**src/rtl/gpu_pkg.sv**
```systemverilog
// Shared definitions for the raycaster GPU: pixel classes, scheduler states,
// default screen geometry and small helpers used by the column scheduler.
package gpu_pkg;

  localparam int DEFAULT_SCREEN_WIDTH     = 640;
  localparam int DEFAULT_SCREEN_HEIGHT_PX = 480;
  localparam int DEFAULT_TEXTURE_SIZE     = 64;

  // Screen coordinates and distances travel on fixed-width buses.
  localparam int COORD_W = 10;
  localparam int DIST_W  = 16;

  // Pixel classification codes; 2'b11 is never produced.
  localparam logic [1:0] PIX_CEIL  = 2'b00;
  localparam logic [1:0] PIX_WALL  = 2'b01;
  localparam logic [1:0] PIX_FLOOR = 2'b10;

  // Smallest distance handed to the lookup; a zero distance would make the
  // projected wall height blow up, so it is replaced by one LSB of Q8.8.
  localparam logic [DIST_W-1:0] MIN_DISTANCE = 16'h0001;

  typedef enum logic [1:0] {
    IDLE  = 2'd0,
    FETCH = 2'd1,
    SCAN  = 2'd2,
    DRAIN = 2'd3
  } sched_state_e;

  // Wall wins over ceiling, anything that is neither is floor.
  function automatic logic [1:0] classify_pixel(input logic inside_wall,
                                                input logic above_wall);
    if (inside_wall) return PIX_WALL;
    if (above_wall)  return PIX_CEIL;
    return PIX_FLOOR;
  endfunction

  function automatic logic [DIST_W-1:0] clamp_distance(input logic [DIST_W-1:0] d);
    return (d == '0) ? MIN_DISTANCE : d;
  endfunction

endpackage

```
**src/rtl/gpu_column_scheduler.sv**
```systemverilog
// Frame sequencer for the wall renderer. Walks the screen column by column,
// fetches each column's wall distance and texture u, then sweeps screen_y
// through the external lookup and streams one classified pixel per cycle.
module gpu_column_scheduler
  import gpu_pkg::*;
#(
  parameter int SCREEN_WIDTH     = DEFAULT_SCREEN_WIDTH,
  parameter int SCREEN_HEIGHT_PX = DEFAULT_SCREEN_HEIGHT_PX,
  parameter int TEXTURE_SIZE     = DEFAULT_TEXTURE_SIZE,
  localparam int UVW             = $clog2(TEXTURE_SIZE)
) (
  input  logic               clk,
  input  logic               reset_n,
  input  logic               frame_start,
  output logic               busy,
  output logic               frame_done,
  output logic               dist_req,
  output logic [COORD_W-1:0] dist_addr,
  input  logic               dist_valid,
  input  logic [DIST_W-1:0]  dist_data,
  input  logic [UVW-1:0]     dist_uv_x,
  output logic [DIST_W-1:0]  lk_distance,
  output logic [COORD_W-1:0] lk_screen_y,
  input  logic [UVW-1:0]     lk_uv_y,
  input  logic               lk_inside_wall,
  input  logic               lk_above_wall,
  output logic               pix_valid,
  input  logic               pix_ready,
  output logic [COORD_W-1:0] pix_x,
  output logic [COORD_W-1:0] pix_y,
  output logic [1:0]         pix_class,
  output logic [UVW-1:0]     pix_uv_x,
  output logic [UVW-1:0]     pix_uv_y
);

  // Terminal counter values; both dimensions are limited to 1024 so the
  // 10-bit counters never wrap and exact compares are sufficient.
  localparam logic [COORD_W-1:0] X_LAST = COORD_W'(SCREEN_WIDTH - 1);
  localparam logic [COORD_W-1:0] Y_LAST = COORD_W'(SCREEN_HEIGHT_PX - 1);

  sched_state_e       state_q, state_d;
  logic [COORD_W-1:0] x_q, x_d;
  logic [COORD_W-1:0] y_q, y_d;
  logic               busy_q, busy_d;
  logic               frame_done_q, frame_done_d;
  logic               dist_req_q, dist_req_d;
  logic [DIST_W-1:0]  dist_q, dist_d;
  logic [UVW-1:0]     col_uv_q, col_uv_d;
  logic               pix_valid_q, pix_valid_d;
  logic [COORD_W-1:0] pix_x_q, pix_x_d;
  logic [COORD_W-1:0] pix_y_q, pix_y_d;
  logic [1:0]         pix_class_q, pix_class_d;
  logic [UVW-1:0]     pix_uv_x_q, pix_uv_x_d;
  logic [UVW-1:0]     pix_uv_y_q, pix_uv_y_d;
  logic               slot_free;

  // Output register can take a new pixel when it is empty or being drained.
  assign slot_free = !pix_valid_q || pix_ready;

  // Next-state logic for the frame walk, the column fetch and the pixel slot.
  always_comb begin
    state_d      = state_q;
    x_d          = x_q;
    y_d          = y_q;
    busy_d       = busy_q;
    frame_done_d = 1'b0;
    dist_req_d   = dist_req_q;
    dist_d       = dist_q;
    col_uv_d     = col_uv_q;
    pix_valid_d  = pix_valid_q;
    pix_x_d      = pix_x_q;
    pix_y_d      = pix_y_q;
    pix_class_d  = pix_class_q;
    pix_uv_x_d   = pix_uv_x_q;
    pix_uv_y_d   = pix_uv_y_q;

    case (state_q)
      IDLE: begin
        // busy is still high during the frame_done cycle, so a start pulse
        // arriving then is dropped and busy falls afterwards.
        if (busy_q) begin
          busy_d = 1'b0;
        end else if (frame_start) begin
          state_d    = FETCH;
          x_d        = '0;
          y_d        = '0;
          busy_d     = 1'b1;
          dist_req_d = 1'b1;
        end
      end

      FETCH: begin
        // The last pixel of the previous column may still be waiting.
        if (pix_ready) begin
          pix_valid_d = 1'b0;
        end
        if (dist_valid) begin
          dist_d     = clamp_distance(dist_data);
          col_uv_d   = dist_uv_x;
          dist_req_d = 1'b0;
          y_d        = '0;
          state_d    = SCAN;
        end
      end

      SCAN: begin
        if (slot_free) begin
          pix_valid_d = 1'b1;
          pix_x_d     = x_q;
          pix_y_d     = y_q;
          pix_class_d = classify_pixel(lk_inside_wall, lk_above_wall);
          pix_uv_x_d  = col_uv_q;
          pix_uv_y_d  = lk_uv_y;
          if (y_q == Y_LAST) begin
            if (x_q == X_LAST) begin
              state_d = DRAIN;
            end else begin
              x_d        = x_q + 10'd1;
              dist_req_d = 1'b1;
              state_d    = FETCH;
            end
          end else begin
            y_d = y_q + 10'd1;
          end
        end
      end

      DRAIN: begin
        if (slot_free) begin
          pix_valid_d  = 1'b0;
          frame_done_d = 1'b1;
          state_d      = IDLE;
        end
      end

      default: begin
        state_d = IDLE;
      end
    endcase
  end

  // State and output registers with synchronous active-low reset.
  always_ff @(posedge clk) begin
    if (!reset_n) begin
      state_q      <= IDLE;
      x_q          <= '0;
      y_q          <= '0;
      busy_q       <= 1'b0;
      frame_done_q <= 1'b0;
      dist_req_q   <= 1'b0;
      dist_q       <= '0;
      col_uv_q     <= '0;
      pix_valid_q  <= 1'b0;
      pix_x_q      <= '0;
      pix_y_q      <= '0;
      pix_class_q  <= PIX_CEIL;
      pix_uv_x_q   <= '0;
      pix_uv_y_q   <= '0;
    end else begin
      state_q      <= state_d;
      x_q          <= x_d;
      y_q          <= y_d;
      busy_q       <= busy_d;
      frame_done_q <= frame_done_d;
      dist_req_q   <= dist_req_d;
      dist_q       <= dist_d;
      col_uv_q     <= col_uv_d;
      pix_valid_q  <= pix_valid_d;
      pix_x_q      <= pix_x_d;
      pix_y_q      <= pix_y_d;
      pix_class_q  <= pix_class_d;
      pix_uv_x_q   <= pix_uv_x_d;
      pix_uv_y_q   <= pix_uv_y_d;
    end
  end

  assign busy        = busy_q;
  assign frame_done  = frame_done_q;
  assign dist_req    = dist_req_q;
  assign dist_addr   = x_q;
  assign lk_distance = dist_q;
  assign lk_screen_y = y_q;
  assign pix_valid   = pix_valid_q;
  assign pix_x       = pix_x_q;
  assign pix_y       = pix_y_q;
  assign pix_class   = pix_class_q;
  assign pix_uv_x    = pix_uv_x_q;
  assign pix_uv_y    = pix_uv_y_q;

endmodule

```
**config.mk**
```make
export PLATFORM = asap7
export DESIGN_NAME = gpu_column_scheduler
export DESIGN_NICKNAME = d
export VERILOG_FILES = /design/src/rtl/gpu_pkg.sv /design/src/rtl/gpu_column_scheduler.sv
export SDC_FILE = /design/constraint.sdc
export NUM_CORES = 1
export LEC_CHECK = 0
export BUFFER_PORTS_ARGS = -buffer_cell BUFx2_ASAP7_75t_R
export CAP_MARGIN = 20
export CORE_UTILIZATION = 37
export CORNER = WC
export CTS_BUF_LIST = BUFx8_ASAP7_75t_R
export DETAILED_ROUTE_END_ITERATION = 10
export GPL_TIMING_DRIVEN = 0
export PLACE_DENSITY = 0.66
export SLEW_MARGIN = 20
export SYNTH_ARGS = -nofsm -noshare
export SYNTH_HDL_FRONTEND = slang
export SYNTH_SLANG_ARGS = --single-unit
```
**constraint.sdc**
```tcl
# times in ps, capacitances in fF
create_clock -name clk -period 540 [get_ports clk]
set_clock_uncertainty 10 [all_clocks]
set_input_delay 27 -clock clk [delete_from_list [all_inputs] [get_ports clk]]
set_output_delay 27 -clock clk [all_outputs]
set_load 1 [all_outputs]
```
-- After elaboration in Yosys (flattened, before gate mapping)
Index checks and enable logic that the tools add are counted.
- register bits after elaboration: 82
- bits of input ports: 35
- output and inout bits: 74
- logic and storage cells: 89
- $add $sub $neg: 2
- equal/unequal tests: 14
- mux-type cells: 44
- reductions and logical operators: 15
- operator list (cell ; count):
    10-bit 2-to-1 mux ; 8
    10-bit case mux with 3 select lines ; 1
    2-bit 2-to-1 mux ; 11
    10-bit by 1-bit adder with 10-bit output, second input constant ; 2
    10-bit case mux with 2 select lines ; 1
    1-bit 2-to-1 mux ; 19
    2-bit != test, second input constant ; 9
    6-bit AND reduction ; 3
    16-bit logical NOT ; 1
    16-bit 2-to-1 mux ; 1
    10-bit equality test, second input constant ; 1
    10-bit by 9-bit equality test with 1-bit output, second input constant ; 1
    2-bit case mux with 4 select lines ; 1
    7-bit AND reduction ; 1
    1-bit case mux with 3 select lines ; 2
    2-bit AND reduction ; 3
    3-bit nonzero test ; 2
    2-bit equality test, second input constant ; 2
    4-bit AND reduction ; 1
    2-bit by 1-bit equality test with 1-bit output, second input constant ; 1
    2-bit logical NOT ; 1
    2-bit nonzero test ; 1
    1-bit logical NOT ; 1
    1-bit logical OR ; 1

-- Longest topological paths before layout
Gate-level depths: netlist of the first run.
- word-level depth: 9
- depth in mapped cells: 8

-- Least setup slack after synthesis of the first run
No wires, ideal clock.
- path type: reg-to-reg
- start: reg y_q[0], in the netlist lk_screen_y[0]
- end: reg x_q[7], in the netlist dist_addr[7]
- arrival: 513.1 ps
- data required time: 521.8 ps
- setup slack: 8.7 ps
- stages on the path, launching flop included: 9
- clock period less this slack: 531.3 ps
- cell sequence: DFFHQNx1 BUFx6f OR5x2 OR5x2 OA31x2 BUFx6f OR3x1 AO32x1 BUFx3
- cells in the longest elaborated chain, start to end: 3
- ends and longest elaborated chain (element ; line ; RTL):
    start: declaration ; gpu_column_scheduler.sv:43 ; logic [COORD_W-1:0] y_q, y_d;
    start signal: assignment ; gpu_column_scheduler.sv:162 ; y_q <= y_d;
    10-bit by 9-bit equality test with 1-bit output ; gpu_column_scheduler.sv:114 ; if (y_q == Y_LAST) begin
    2-bit != test (no source line) ; n/a ;
    6-bit AND reduction (no source line) ; n/a ;
    end signal: assignment ; gpu_column_scheduler.sv:146 ; x_q <= '0;
    end signal: assignment ; gpu_column_scheduler.sv:161 ; x_q <= x_d;
    end: declaration ; gpu_column_scheduler.sv:42 ; logic [COORD_W-1:0] x_q, x_d;
No other way between the ends.
A chain may end at the register's enable or synchronous reset.

-- Final worst setup path of the first run
- start: reg y_q[0], in the netlist lk_screen_y[0]
- end: reg x_q[4], in the netlist dist_addr[4]
The elaborated chain is that of the path after synthesis.

==> impl_metrics.sql, run 1 <==
INSERT INTO impl_metrics (metric_group, metric, value, unit) VALUES
('power', 'report.power.total', '319', 'µW'),
('floorplan', 'die_w', '14.7', 'µm'),
('sta', 'layout_min_cycle_time', '531', 'ps'),
('sta', 'setup-violations-final', '0', ''),
('finish', 'flow.area_growth_from_synthesis', '22.7', '%'),
('drt', 'firstDrtPassIters', '4', ''),
('logic_synthesis', 'netlist_instances', '499', ''),
('power', 'vdd_ir_drop_max', '0.00126', 'V'),
('drt', 'postRouteWirelength', '1.33', 'mm'),
('logic_synthesis', 'synthesis.area', '59.5', 'µm²'),
('global_route', 'grt_max_degree', '15', ''),
('clocking', 'max-clock-path-buffers', '2', ''),
('finish', 'antenna-diode-count', '0', ''),
('critical_path', 'worst_setup_path_end_kind', 'register', ''),
('sta', 'final.setup.tns', '0', 'ps'),
('sta', 'final-hold-violation-count', '0', ''),
('global_route', 'grt_pass1_vias', '4428', ''),
('finish', 'filler_cell_count', '806', ''),
('drt', 'drc_errors', '0', ''),
('place', 'dpl_cell_area', '69.9', 'µm²'),
('drt', 'drtIter0Drc', '123', ''),
('power', 'power-per-cell-area', '4380', 'nW/µm²'),
('drt', 'wl_m2', '505', 'µm'),
('finish', 'post-route-cell-area', '72.9', 'µm²'),
('floorplan', 'floorplan.die_area', '215', 'µm²'),
('critical_path', 'criticalPathCategory', 'register to register', ''),
('place', 'gp_routability_congestion', '0.553', ''),
('global_route', 'wire_length_of_the_first_global_routing_pass', '2.08', 'mm'),
('drt', 'ant_nets', '0', ''),
('finish', 'final_common_cell', 'BUFx2_ASAP7_75t_R', ''),
('logic_synthesis', 'ys_ff_latch', '82', ''),
('logic_synthesis', 'postSynthAreaPerCell', '0.119', 'µm²'),
('clocking', 'clock_transition_at_the_registers_of_the_reported_paths', '25', 'ps'),
('finish', 'share_of_post_route_cells_with_drive_strength_above_1', '51.3', '%'),
('sta', 'timing_worst_slew_pin_value', '122', 'ps'),
('floorplan', 'num_io_pins', '109', ''),
('logic_synthesis', 'fraction_of_the_yosys_area_taken_by_sequential_cells', '40.2', '%'),
('global_route', 'grt_util_all_layers', '7.62', '%'),
('status', 'outcome', 'finished, final reports clean', ''),
('clocking', 'cts-htree-levels', '3', ''),
('critical_path', 'worst-endpoint-required', '604', 'ps'),
('sta', 'clock.fmax', '1.88', 'GHz'),
('drt', 'detailroute.wirelength.m3', '621', 'µm'),
('sta', 'fin_crit_sh', '98.3', '%'),
('drt', 'via_count', '4649', ''),
('sta', 'hold-worst-slack', '9.29', 'ps'),
('hold_path', 'min-delay-path-class', 'input pin to register', ''),
('place', 'dpl.hpwl', '999', 'µm'),
('finish', 'final_cell_mix', '199 x BUFx2_ASAP7_75t_R, 82 x DFFHQNx1_ASAP7_75t_R, 81 x INVx1_ASAP7_75t_R, 60 x OA211x2_ASAP7_75t_R, 53 x NAND2x1_ASAP7_75t_R', ''),
('floorplan', 'die-height', '14.7', 'µm'),
('finish', 'number_of_nets_in_the_layout', '664', ''),
('logic_synthesis', 'synth.distinct_cells', '31', ''),
('drt', 'drt-vias-per-instance', '6.40', ''),
('floorplan', 'coreArea', '157', 'µm²'),
('job', 'cap_viol_max_count', '0', ''),
('global_route', 'grt_remaining_overflow', '0', ''),
('floorplan', 'initial_utilization', '37.9', '%'),
('drt', 'wl_per_cell', '1.83', 'µm'),
('clocking', 'clk_root_buffer_cell', 'BUFx8_ASAP7_75t_R', ''),
('clocking', 'cts_inserted_buffers', '9', ''),
('logic_synthesis', 'ys_warn_count', '1', ''),
('critical_path', 'critPathArrivalTime', '595', 'ps'),
('critical_path', 'startpoint_type', 'register', ''),
('clocking', 'cts.sink_count', '82', ''),
('logic_synthesis', 'synth.net_count', '534', ''),
('sta', 'slew_violations', '0', ''),
('place', 'buffer_ports.inserted', '107', ''),
('clocking', 'cts_tree', 'built', ''),
('clocking', 'insertion_delay', '79', 'ps'),
('floorplan', 'floorplan.rows', '46', ''),
('power', 'leakage', '1070', 'nW'),
('sta', 'maxSlewHeadroom', '62.0', '%'),
('critical_path', 'timing.critical_path.fanout_max', '10', ''),
('drt', 'm4_length', '121', 'µm');
-- cell type report --
| cell class | count | area [µm²] | area share [%] |
|---|---|---|---|
| multi-input cells | 243 | 24.9 | 34.1 |
| flip-flops and latches | 82 | 23.9 | 32.8 |
| repair buffers | 119 | 8.68 | 11.9 |
| plain buffers | 92 | 7.03 | 9.63 |
| inverters | 82 | 3.62 | 4.96 |
| well taps | 92 | 2.68 | 3.68 |
| clock buffers | 9 | 1.57 | 2.16 |
| clock inverters | 7 | 0.554 | 0.760 |
-- power by group --
group          leakage (nW)  internal (mW)  switching (mW)
clock network          38.2         0.0490          0.0536
logic                   821         0.0317          0.0269
registers               211          0.153         0.00387
-- path summary, 6_finish.rpt --
check,from,to,slack [ps],depth (start not counted)
worst min-delay path,dist_data[11],lk_distance[0],9,4
worst max register to register,lk_screen_y[0],dist_addr[4],9,8
worst max-delay path,lk_screen_y[0],dist_addr[4],9,8
worst min register to register,lk_screen_y[7],lk_screen_y[7],84,1
-- synth_stat cells --
master                count  area share (%)
AND2x2_ASAP7_75t_R        8             1.2
AND3x1_ASAP7_75t_R       15             2.2
AND4x1_ASAP7_75t_R        5            0.86
AND4x2_ASAP7_75t_R        1            0.20
AND5x1_ASAP7_75t_R        3            0.59
AO211x2_ASAP7_75t_R       1            0.39
AO21x1_ASAP7_75t_R       13             1.9
AO221x1_ASAP7_75t_R       2            0.49
AO22x1_ASAP7_75t_R        2            0.44
AO32x1_ASAP7_75t_R        9             1.8
AOI21x1_ASAP7_75t_R       3            0.59
BUFx2_ASAP7_75t_R        80             9.8
BUFx3_ASAP7_75t_R         9             1.3
BUFx5_ASAP7_75t_R         1            0.20
BUFx6f_ASAP7_75t_R        2            0.49
DFFHQNx1_ASAP7_75t_R     82              40
INVx1_ASAP7_75t_R        80             5.9
INVx2_ASAP7_75t_R         2            0.20
NAND2x1_ASAP7_75t_R      53             7.8
NOR2x1_ASAP7_75t_R       13             1.9
NOR3x1_ASAP7_75t_R        3            0.81
OA211x2_ASAP7_75t_R      60              12
OA21x2_ASAP7_75t_R        9             1.5
OA31x2_ASAP7_75t_R        2            0.74
OAI21x1_ASAP7_75t_R       3            0.59
OR2x2_ASAP7_75t_R        11             1.6
OR3x1_ASAP7_75t_R        16             2.4
OR4x1_ASAP7_75t_R         3            0.51
OR4x2_ASAP7_75t_R         3            0.59
OR5x1_ASAP7_75t_R         3            0.59
OR5x2_ASAP7_75t_R         2            0.44
-- sequential cells by signal (all words and copies together), names as in the netlist --
register / cells
lk_distance: 16
dist_addr: 10
lk_screen_y: 10
pix_x: 10
pix_y: 10
col_uv_q: 6
pix_uv_x: 6
pix_uv_y: 6
pix_class: 2
state_q: 2
busy: 1
dist_req: 1
frame_done: 1
pix_valid: 1
-- cells by family (layout without fill, tap and decap cells) --
| logic type | Yosys count | after routing | synth area share, % |
|---|---|---|---|
| AND/OR/NAND/NOR | 139 | 139 | 21.7 |
| flip-flops | 82 | 82 | 40.2 |
| buffers and inverters | 174 | 309 | 17.9 |
| AO/OA/AOI/OAI | 104 | 104 | 20.2 |
-- stage by stage --
step                worst slack (ps)  util, %  instances
floorplan                       8.69        -        499
global placement               -19.3     44.6        698
detailed placement             -17.8     44.6        698
CTS                           0.0810     46.2        721
global route                  -0.191     46.5        726
finish                          9.17     46.5        726
-- critical path, cell delays in order, from the launching register on --
cell,delay (ps)
DFFHQNx1_ASAP7_75t_R,81
BUFx6f_ASAP7_75t_R,34
OR5x2_ASAP7_75t_R,87
OR5x2_ASAP7_75t_R,103
OA31x2_ASAP7_75t_R,56
BUFx6f_ASAP7_75t_R,39
OR3x1_ASAP7_75t_R,42
AO32x1_ASAP7_75t_R,47
BUFx3_ASAP7_75t_R,28
-- repair_timing --
action | in CTS | in global routing
setup buffers | 3 | 5
hold buffers | 4 | 0
endpoints found under the hold margin | 3 | 0
pin swaps | 2 | 2
gates resized for setup | 0 | 0
endpoints found under the setup margin | 8 | 8
-- layer usage --
layer	part of all wire, %	vias to the layer above	GRT usage, %
M1	-	1859	-
M2	38	2428	16.5
M4	9.1	88	2.83
M7	0	-	0
M5	5.7	0	3.06
M6	0	0	0
M3	47	274	14.9
Note: power is estimated with default switching activity, not from simulation.
==> inputs of run 2 (changes only) <==
Settings changed: CORE_ASPECT_RATIO from default to 0.5.
==> impl_metrics.sql, run 2 (same netlist as run 1, synthesis figures left out) <==
INSERT INTO impl_metrics (metric_group, metric, value, unit) VALUES
('floorplan', 'die-height', '11.0', 'µm'),
('sta', 'clock.fmax', '1.87', 'GHz'),
('critical_path', 'worst_setup_path_end_kind', 'register', ''),
('clocking', 'insertion_delay', '77', 'ps'),
('status', 'outcome', 'finished, final reports clean', ''),
('critical_path', 'critPathArrivalTime', '599', 'ps'),
('critical_path', 'startpoint_type', 'register', ''),
('critical_path', 'r2r_slack', '5', 'ps'),
('hold_path', 'hold_depth', '4', ''),
('finish', 'antenna-diode-count', '0', ''),
('clocking', 'cts_inserted_buffers', '9', ''),
('clocking', 'clock_transition_at_the_registers_of_the_reported_paths', '25', 'ps'),
('power', 'power.clock.fraction', '31.4', '%'),
('floorplan', 'floorplan.rows', '32', ''),
('clocking', 'clk_root_buffer_cell', 'BUFx8_ASAP7_75t_R', ''),
('floorplan', 'floorplan.die_area', '218', 'µm²'),
('power', 'power.share.combinational', '18.8', '%'),
('global_route', 'grt_util_all_layers', '7.28', '%'),
('power', 'switching_power', '78.6', 'µW'),
('critical_path', 'regToRegStartpoint', 'lk_screen_y[0]', ''),
('drt', 'wl_m2', '567', 'µm'),
('clocking', 'cts-htree-levels', '3', ''),
('global_route', 'grt_remaining_overflow', '0', ''),
('drt', 'firstDrtPassIters', '4', ''),
('finish', 'filler_cell_count', '833', ''),
('sta', 'fin_ws', '4.65', 'ps'),
('drt', 'drc_errors', '0', ''),
('power', 'internal-power', '236', 'µW'),
('sta', 'setup_repair_after_global_routing_missed_its_margin', 'false', ''),
('floorplan', 'die_w', '19.9', 'µm'),
('power', 'vdd_ir_drop_max', '0.00151', 'V'),
('power', 'power-per-cell-area', '4390', 'nW/µm²'),
('hold_path', 'min-delay-path-class', 'input pin to register', ''),
('finish', 'total_area_of_multi_input_combinational_cells', '24.9', 'µm²'),
('drt', 'm4_length', '86', 'µm'),
('place', 'gp_routability_congestion', '0.572', ''),
('sta', 'final.setup.tns', '0', 'ps'),
('sta', 'fin_crit_sh', '99.1', '%'),
('sta', 'setup-violations-final', '0', ''),
('critical_path', 'criticalPathCategory', 'register to register', ''),
('critical_path', 'r2r_end', 'dist_addr[4]', ''),
('sta', 'maxSlewHeadroom', '60.9', '%'),
('power', 'leakage', '1070', 'nW'),
('drt', 'postRouteWirelength', '1.30', 'mm'),
('sta', 'timing_worst_slew_pin_value', '125', 'ps'),
('place', 'buffer_ports.inserted', '107', ''),
('drt', 'wl_per_cell', '1.88', 'µm'),
('floorplan', 'coreArea', '154', 'µm²'),
('finish', 'share_of_post_route_cells_with_drive_strength_above_1', '51.0', '%'),
('finish', 'largest_reg_flops', '16', ''),
('sta', 'layout_min_cycle_time', '535', 'ps'),
('clocking', 'cts_tree', 'built', ''),
('power', 'p_sw_share', '24.9', '%'),
('global_route', 'grt_max_degree', '13', ''),
('sta', 'final-hold-violation-count', '0', ''),
('drt', 'detailroute.wirelength.m3', '577', 'µm'),
('critical_path', 'worst-endpoint-required', '603', 'ps'),
('finish', 'flow.area_growth_from_synthesis', '21.0', '%'),
('finish', 'ff_latch_area', '23.9', 'µm²'),
('clocking', 'max-clock-path-buffers', '2', ''),
('global_route', 'wire_length_of_the_first_global_routing_pass', '2.03', 'mm'),
('power', 'seq_power_share', '49.8', '%'),
('drt', 'drt-vias-per-instance', '6.66', ''),
('finish', 'number_of_nets_in_the_layout', '663', ''),
('place', 'dpl.hpwl', '968', 'µm'),
('finish', 'post-route-cell-area', '71.9', 'µm²'),
('drt', 'drtIter0Drc', '103', ''),
('critical_path', 'timing.reg2reg.worst_path_depth', '8', ''),
('sta', 'slew_violations', '0', ''),
('drt', 'routed.top_layer', 'M5', ''),
('clocking', 'post_cts_resized', '0', ''),
('job', 'cap_viol_max_count', '0', ''),
('finish', 'final_common_cell', 'BUFx2_ASAP7_75t_R', ''),
('hold_path', 'whs_endpoint', 'lk_distance[0]', ''),
('place', 'dpl_cell_area', '69.1', 'µm²'),
('clocking', 'cts.sink_count', '82', ''),
('place', 'place_ws', '-18.3', 'ps'),
('finish', 'final_cell_mix', '197 x BUFx2_ASAP7_75t_R, 82 x DFFHQNx1_ASAP7_75t_R, 81 x INVx1_ASAP7_75t_R, 60 x OA211x2_ASAP7_75t_R, 53 x NAND2x1_ASAP7_75t_R', ''),
('sta', 'hold-worst-slack', '9.46', 'ps'),
('hold_path', 'timing.hold.worst.start', 'dist_data[11]', ''),
('critical_path', 'timing.critical_path.fanout_max', '8', ''),
('finish', 'postLayoutCoreUtil', '46.6', '%'),
('floorplan', 'initial_utilization', '38.5', '%'),
('drt', 'ant_nets', '0', ''),
('drt', 'via_count', '4632', ''),
('global_route', 'grt_pass1_vias', '4287', ''),
('floorplan', 'num_io_pins', '109', '');
[run 2: repair_timing]
action	4_1_cts	5_1_grt
pin swaps	2	1
setup buffers	6	1
hold buffers	3	1
endpoints found under the setup margin	8	8
hold endpoints to repair	2	1
[run 2: final cells by class]
type | instances | share of cell area (%)
multi-input combinational | 243 | 34.6
sequential | 82 | 33.2
timing repair buffer | 118 | 12.0
buffer | 92 | 9.77
inverter | 82 | 5.03
tap | 64 | 2.59
clock buffer | 10 | 2.43
clock inverter | 4 | 0.345
[run 2: worst max path at each step]
stage	from	endpoint	slack, ps	depth (start not counted)
after floorplan	lk_screen_y[0]	dist_addr[7]	9	8
after global placement	lk_screen_y[1]	dist_addr[1]	-18	7
after detailed placement	lk_screen_y[1]	dist_addr[4]	-18	7
after CTS	lk_screen_y[0]	dist_addr[4]	5	8
after global routing	lk_screen_y[0]	dist_addr[7]	0.2	8
final	lk_screen_y[0]	dist_addr[4]	5	8
[run 2: power by group through the flow]
stage                     logic, mW  clock network, mW  registers [mW]
after global routing         0.0624              0.106           0.158
after global placement       0.0579                  0           0.162
after detailed placement     0.0581                  0           0.162
final                        0.0593             0.0991           0.157
after floorplan              0.0432                  0           0.162
after CTS                    0.0594              0.100           0.157
[run 2: critical path, stage by stage, from the launching register on]
cell and delay, ps:
DFFHQNx1_ASAP7_75t_R 82, BUFx6f_ASAP7_75t_R 33, OR5x2_ASAP7_75t_R 89, OR5x2_ASAP7_75t_R 103, OA31x2_ASAP7_75t_R 56, BUFx6f_ASAP7_75t_R 38, OR3x1_ASAP7_75t_R 42, AO32x1_ASAP7_75t_R 48
BUFx3_ASAP7_75t_R 28
[run 2: routing by layer]
layer | global-route usage [%] | vias to the layer above
M7 | 0 | -
M6 | 0 | 0
M5 | 2.76 | 0
M4 | 2.43 | 94
M3 | 13.1 | 242
M2 | 17.5 | 2441
M1 | - | 1855
[run 2: metrics by stage]
step,instances,power (mW)
after floorplan,499,0.205
after global placement,670,0.220
after detailed placement,670,0.220
after CTS,693,0.317
after global routing,695,0.326
final,695,0.316
